<file path="config.mk">
export PLATFORM = ihp-sg13g2
export DESIGN_NAME = regfile_scoreboard
export DESIGN_NICKNAME = d
export VERILOG_FILES = /design/src/rtl/regfile_scoreboard.sv
export SDC_FILE = /design/constraint.sdc
export NUM_CORES = 2
export LEC_CHECK = 0
export ABC_AREA = 1
export BUFFER_PORTS_ARGS = -buffer_cell sg13g2_buf_2
export CAP_MARGIN = 25
export CORE_ASPECT_RATIO = 0.5
export CORE_MARGIN = 25
export CORE_UTILIZATION = 50
export CTS_CLUSTER_DIAMETER = 40
export DETAILED_ROUTE_END_ITERATION = 8
export PLACE_DENSITY = 0.66
export SLEW_MARGIN = 20
export SYNTH_ARGS = -nofsm -noshare
export SYNTH_HDL_FRONTEND = slang
export SYNTH_SLANG_ARGS = --single-unit
</file>
<file path="constraint.sdc">
create_clock -name Clk -period 5.5 [get_ports Clk]
set_clock_uncertainty 0.05 [all_clocks]
set_input_delay 0 -clock Clk [delete_from_list [all_inputs] [get_ports Clk]]
set_output_delay 0 -clock Clk [all_outputs]
set_load 0.05 [all_outputs]
</file>
<file path="src/rtl/regfile_scoreboard.sv">
// 32 x 32-bit decode-stage register file with write-through bypass and a
// per-register pending-write scoreboard for load-use stall detection.
//
// Ports:
//   Clk, Rst           rising-edge clock, synchronous active-high reset
//   Ra, Rb             read addresses (combinational read, register 0 reads 0)
//   Ra_use, Rb_use     operand is consumed by the decode-stage instruction
//   Qa, Qb             read data, bypassed from D when writeback hits Ra/Rb
//   Wr_en, Wn, D       writeback port; clears the pending bit of Wn
//   Iss_en, Iss_rd     issuing instruction marks Iss_rd pending unless stalled
//   Stall              an in-use operand is still awaiting its producer
//   Pend_cnt           registered population count of pending registers
module regfile_scoreboard #(
    parameter int unsigned DW = 32,
    parameter int unsigned AW = 5
) (
    input  logic          Clk,
    input  logic          Rst,
    input  logic [AW-1:0] Ra,
    input  logic [AW-1:0] Rb,
    input  logic          Ra_use,
    input  logic          Rb_use,
    output logic [DW-1:0] Qa,
    output logic [DW-1:0] Qb,
    input  logic          Wr_en,
    input  logic [AW-1:0] Wn,
    input  logic [DW-1:0] D,
    input  logic          Iss_en,
    input  logic [AW-1:0] Iss_rd,
    output logic          Stall,
    output logic [AW:0]   Pend_cnt
);

    localparam int unsigned NREG = 1 << AW;
    localparam int unsigned CW   = AW + 1;

    logic [DW-1:0]   regs [NREG];
    logic [NREG-1:0] pend;
    logic [NREG-1:0] pend_next;
    logic [CW-1:0]   cnt_next;
    logic            wr_live;
    logic            haz_a;
    logic            haz_b;

    // Writes to register 0 are dropped, so it keeps its reset value of zero.
    assign wr_live = Wr_en && (Wn != '0);

    // Register storage.
    always_ff @(posedge Clk) begin
        if (Rst) begin
            for (int unsigned i = 0; i < NREG; i++) begin
                regs[i] <= '0;
            end
        end else if (wr_live) begin
            regs[Wn] <= D;
        end
    end

    // Read port A with same-cycle writeback bypass.
    always_comb begin
        if (Ra == '0) begin
            Qa = '0;
        end else if (Wr_en && (Wn == Ra)) begin
            Qa = D;
        end else begin
            Qa = regs[Ra];
        end
    end

    // Read port B with same-cycle writeback bypass.
    always_comb begin
        if (Rb == '0) begin
            Qb = '0;
        end else if (Wr_en && (Wn == Rb)) begin
            Qb = D;
        end else begin
            Qb = regs[Rb];
        end
    end

    // A pending operand whose writeback lands this cycle is served by the bypass.
    always_comb begin
        haz_a = Ra_use && (Ra != '0) && pend[Ra] && !(Wr_en && (Wn == Ra));
        haz_b = Rb_use && (Rb != '0) && pend[Rb] && !(Wr_en && (Wn == Rb));
        Stall = haz_a || haz_b;
    end

    // Scoreboard next state: clear on writeback, then set on accepted issue so a
    // newer producer to the same register keeps it pending.
    always_comb begin
        pend_next = pend;
        if (wr_live) begin
            pend_next[Wn] = 1'b0;
        end
        if (Iss_en && !Stall && (Iss_rd != '0)) begin
            pend_next[Iss_rd] = 1'b1;
        end
        pend_next[0] = 1'b0;
    end

    // Population count of the updated scoreboard, excluding register 0.
    always_comb begin
        cnt_next = '0;
        for (int unsigned i = 1; i < NREG; i++) begin
            cnt_next = cnt_next + CW'(pend_next[i]);
        end
    end

    // Scoreboard and pending-count registers.
    always_ff @(posedge Clk) begin
        if (Rst) begin
            pend     <= '0;
            Pend_cnt <= '0;
        end else begin
            pend     <= pend_next;
            Pend_cnt <= cnt_next;
        end
    end

endmodule
</file>
; ---- Word level (Yosys, flattened, before mapping)
; Memories as Yosys holds them, arrays and structs flattened.
; Index checks and enable logic that the tools add are counted.
[totals]
ramBits = 1024
n_memories = 1
register_bits = 38
word_cells = 91
out_inout_bits = 71
input_bits = 58
[classes]
muxes = 22
reduce_logical = 24
n_bitwise = 3
n_eq_ne = 2
order_cmp = 6
addsub = 30
[memory_table]
columns = memory, words, word_bits, rd, rd_clocked_by_memory_dff, wr, line_no
row1 = regs, 32, 32, 2, 0, 32, 37  ; logic [DW-1:0] regs [NREG];
[ops]
columns = cell, count
row1 = two-way mux 32 bit, 7
row2 = adder 6 x 1 -> 6 bit, 25
row3 = bitwise AND 32 bit, 1
row4 = inverter 32 bit, 1
row5 = OR 32 bit, 1
row6 = OR reduction 32 bit, 1
row7 = less-than comparator 5 x 6 -> 1 bit (second input constant), 4
row8 = nonzero test 5 bit, 4
row9 = logical AND 1 bit, 13
row10 = binary-select mux 1 bit (select 5 bit), 2
row11 = demux 1 bit (select 5 bit), 2
row12 = == test 5 bit, 2
row13 = >= comparator 5 x 1 -> 1 bit (second input constant), 2
row14 = logical NOT 5 bit, 2
row15 = two-way mux 1 bit, 10
row16 = adder 5 x 1 -> 6 bit, 1
row17 = adder 4 x 1 -> 5 bit, 1
row18 = two-way mux 5 bit, 1
row19 = adder 3 x 1 -> 4 bit, 1
row20 = adder 2 x 1 -> 3 bit, 1
row21 = logical NOT 1 bit, 3
row22 = adder 1 x 1 -> 2 bit, 1
row23 = logical OR 1 bit, 1

; ---- Longest topological paths before layout
[depth]
word_depth = 39
depth_mapped = 50

; ---- Worst setup path before layout
; OpenSTA, ideal clock, no wires.
[synth_timing]
path_type = input port to flip-flop
start = in Ra[2]
end = reg Pend_cnt[3]
arrival_ns = 2.881
n_path_buf = 5
required_time_ns = 5.331
setup_ns = 0.119
path_stages = 41
path_slack_ns = 2.450
path_cell_list = buf_8 inv_8 buf_16 nor2_2 buf_16 nand2_2 nor2b_2 nand2_1 nand3_1 nand2_2 nand2_2 nand2_2 nand2_2 nand3_1 buf_8 nor2_2 inv_2 o21ai_1 [... 5 more ...] nand3_1 nand3_1 buf_8 nand2_2 nand2_2 nand3_1 nand3_1 nand3_1 a21oi_2 inv_2 nand3_1 nand2_2 o21ai_1 nand2_2 nand2_2 nand2_2 nand2_2 nor2_2
[synth_between]
elab_chain_cells = 39
word_cells_on_any_way = 44
cone_classes = 30 x add/sub / 1 x eq/ne / 3 x mux / 10 x reduce/logical
[synth_lines]
columns = item, line_no
row1 = "start, declared", 19  ; input logic [AW-1:0] Ra,
row2 = "binary-select mux 1 bit (select 5 bit), or another cell as far along", 83  ; haz_a = Ra_use && (Ra != '0) && pend[Ra] && !(Wr_en && (Wn == Ra));
row3 = two-way mux 1 bit (implied by the code) / logical AND 1 bit (equally long branches), 83
row4 = logical AND 1 bit / logical NOT 1 bit (equally long branches), 83
row5 = logical AND 1 bit *, 83
row6 = logical OR 1 bit *, 85  ; Stall = haz_a || haz_b;
row7 = logical NOT 1 bit *, 95  ; if (Iss_en && !Stall && (Iss_rd != '0)) begin
row8 = logical AND 1 bit * (2 in series), 95
row9 = two-way mux 32 bit *, 95
row10 = adder 1 x 1 -> 2 bit, 105  ; cnt_next = cnt_next + CW'(pend_next[i]);
row11 = adder 2 x 1 -> 3 bit, 105
row12 = adder 3 x 1 -> 4 bit, 105
row13 = adder 4 x 1 -> 5 bit, 105
row14 = adder 5 x 1 -> 6 bit, 105
row15 = adder 6 x 1 -> 6 bit (24 in series), 105
row16 = adder 6 x 1 -> 6 bit *, 105
row17 = "end signal, assigned", 116  ; Pend_cnt <= cnt_next;
row18 = "end, declared", 31  ; output logic [AW:0] Pend_cnt
; Every way passes the cells marked *; elsewhere a longest branch is shown, timed or not. The select of a mux whose other input is x is not followed.
; A chain may end at the register's enable or synchronous reset.

; ---- Worst setup path after layout
[layout_timing]
start = in Ra[0]
end = reg Pend_cnt[3]
; The elaborated chain is that of the path after synthesis.

==> summary.md <==
| Metric | Value |
|---|---|
| Run status | finished, violations left |
| Failing checks | max-fanout violations |
| Final WL | about 390000 um |
| Vias/cell | approximately 6.7 |
| Mean Syn Cell Area | approximately 14 um^2 |
| Largest cells by area after synthesis | dfrbpq_1 (46%), o21ai_1 (14%), nand2_1 (9.4%) |
| Post-Syn Area | roughly 0.11 mm^2 |
| Vias | approximately 65000 |
| Clock Tree Buf Depth | 4 |
| Internal | around 17 mW |
| Worst EP arrival | about 4.4 ns |
| Slew margin rel. | 52.8% |
| Total of max-cap violations | 0 |
| Initial antenna violation count | 2 |
| Max-fanout violation count | 1 |
| Chip width | between 700 and 800 um |
| Syn-to-layout area delta | 18.8% |
| Sink Count | a little over 1000 |
| Design Power | 20.7 mW |
| Synth cell types | 41 |
| All-layer global routing usage | 17.8% |
| Leading area contributor after synthesis | dfrbpq_1 |
| Worst IR Drop VDD | between 0.015 and 0.02 V |
| TritonCTS Buffers | about 200 |
| Gate power share | under 10% |
| First-pass GRT wire length | about 530000 um |
| Synth Flop Type | dfrbpq_1 |
| Crit path top cell by count | nand3_1 |
| Unrepaired setup endpoints after global routing | false |
| Detailed Routing Iterations Pass 1 | 5 |
| Antenna viol nets, final | 0 |
| Slowest cell delay on critical path | roughly 0.48 ns |
| Starting Density | between 50% and 60% |
| Setup TNS | 0 ns |
| H-tree depth | 5 |
| # DRC | 0 |
| Worst-Skew Late Latency | 0.44 ns |
| Sw Pwr | 4.14 mW |
| Post-DR wirelength/cell | 39.9 um |
| Metal3 WL | 199000 um |
| Core Region | 0.214 mm^2 |
| Worst-path clk slew | around 0.020 ns |
| CP max-delay cell | nor3_1 |
| Critical Path RT | 5.77 ns |
| Initial DRC Count | roughly 6400 |
| Cts repair resizes | 0 |
| Worst slew pin tran | 1.18 ns |
| Synth Instances | between 8000 and 9000 |
| Pwr dens | around 160 mW/mm^2 |
| Pre-CTS WS | 1.16 ns |
| Hold Path Class | in2reg |
| Largest net degree at the start of global routing | 17 |
| N_diodes | 0 |
| Fillers | 11789 |
| Die Ht | roughly 380 um |
| Static Leak | a little under 6000 nW |
| Nets@finish | 9672 |
| Finish-stage setup viols | 0 |
| Most frequent cells in the layout | o21ai_1 (1740), nand2_1 (1405), dfrbpq_1 (1028), tiehi (1028), inv_1 (966) |
| Count of state elements after synthesis | slightly above 1000 |
| Slew Viols, Final | 0 |
| Worst setup margin | ~1.4 ns |
| Design area | about 0.13 mm^2 |
| Worst Setup End Kind | flip-flop |
| Clock power frac | between 40% and 50% |
| GRT Residual Overflow | 0 |
| Clock root buffer | buf_16 |
| Area after DPL | around 0.12 mm^2 |
| DP HPWL | between 200000 and 300000 um |
| WS Path Type | in2reg |
| Top Ports | approximately 130 |
| Share of layout cells above drive strength 1 | under 10% |
| Vias in the first global route | around 61000 |
| # rows | 86 |
| Top-area cell type share of the netlist area | between 40% and 50% |
| Switching part of the total | about 20% |
| Sequential power share | between 40 and 50% |
| Synth warnings | 1 |
| Startpoint types | input pin |
| Hold Violations, Final | 0 |
| Crit path time final | 4.08 ns |
| Most common cell after layout, fill and taps aside | o21ai_1 |
| Max Fclk | between 200 and 250 MHz |
| GPL Wtd Cong | approximately 0.6 |
| Fin crit share | 74.2% |
| PortBufs | ~130 |
| Total die area | 0.270 mm^2 |
| Wire length on Metal2 | approximately 150000 um |
| Crit Path Max Fanout | 8 |
| Sequential area share after synthesis | a little under half |
| TAP cells | 0 |
| CTS tree | built |
| WL Metal4 | between 30000 and 40000 um |
-- area by class of cell --
type	instances	area (um^2)	area share, %
sequential	1028	50400	38.9
multi-input combinational	5260	46700	36.1
clock buffer	234	10200	7.86
timing repair buffer	1135	9050	6.99
tie	1029	7470	5.77
inverter	958	5330	4.12
clock inverter	59	394	0.304
-- power groups by stage --
stage / clock (mW) / sequential [mW] / combinational (mW)
2_1_floorplan: 0 / 10.3 / 0.881
3_3_place_gp: 0 / 10.3 / 1.49
3_5_place_dp: 0 / 10.3 / 1.49
4_1_cts: 8.73 / 10.2 / 1.52
5_1_grt: 9.03 / 10.2 / 1.68
6_report: 8.83 / 10.2 / 1.60
-- critical path, delay by kind of cell --
family                 cells  cell delay, ns
AOI/OAI and AO/OA          3            0.51
buffers and inverters      3            0.65
and+or+nand+nor           27            3.20
-- layer usage --
| metal | part of all wire [%] | global-route usage [%] | vias to the layer above |
|---|---|---|---|
| Metal5 | 1.9 | 0.850 | - |
| Metal4 | 8.5 | 1.30 | 353 |
| Metal3 | 51 | 33.8 | 4248 |
| Metal2 | 38 | 35.5 | 30219 |
| Metal1 | - | - | 29827 |
-- stage by stage --
stage	hold slack (ns)	utilization, %	cells
floorplan	0.159	-	9070
global placement	0.126	55.0	9349
detailed placement	0.137	55.0	9349
CTS	0.000261	60.4	9703
global route	0.00796	60.4	9703
finish	0.0993	60.4	9703
-- cells in the mapped netlist, types with 9 or more instances --
library cell     n
nor3_1          84
buf_8           24
and2_1          15
nand2b_1        38
a21oi_1        802
inv_2           14
nand2_2         44
nor2_2          22
nand2_1       1405
buf_2           15
a221oi_1        61
a22oi_1        247
nor2_1         162
inv_1          933
nand3_1        370
inv_4            9
nand4_1         63
xnor2_1         21
a21o_1         102
a21oi_2         14
buf_4           17
buf_1          732
nand3b_1        10
nor4_1          10
nor2b_1         19
o21ai_1       1740
dfrbpq_1      1028
-- state kept, by name, indices dropped and copies added, names as in the netlist --
register / cells
regs: 992
pend: 31
Pend_cnt: 5
-- kinds of logic after synthesis --
| family | synth area share [%] |
|---|---|
| DFF | 46.2 |
| xor gates and xnor gates | 0.333 |
| buffers and inverters | 10.9 |
| and+or+nand+nor | 16.6 |
| AOI/OAI and AO/OA | 25.8 |
| muxes | 0.0500 |
| other | 0.0133 |
-- path summary, 6_finish.rpt --
| path | slack, ns | cells past startpoint | endpoint | start |
|---|---|---|---|---|
| setup / recovery | 1.42 | 33 | Pend_cnt[3] | Ra[0] |
| hold / removal | 0.1 | 4 | regs[13][14] | D[14] |
| setup reg to reg | 1.54 | 32 | Pend_cnt[3] | pend[22] |
| hold reg to reg | 0.24 | 2 | regs[3][11] | regs[3][11] |
-- repair_timing --
action	CTS	global route
hold endpoints to repair	731	0
setup buffers	0	0
hold buffers	61	0
Note: power is estimated with default switching activity, not from simulation.
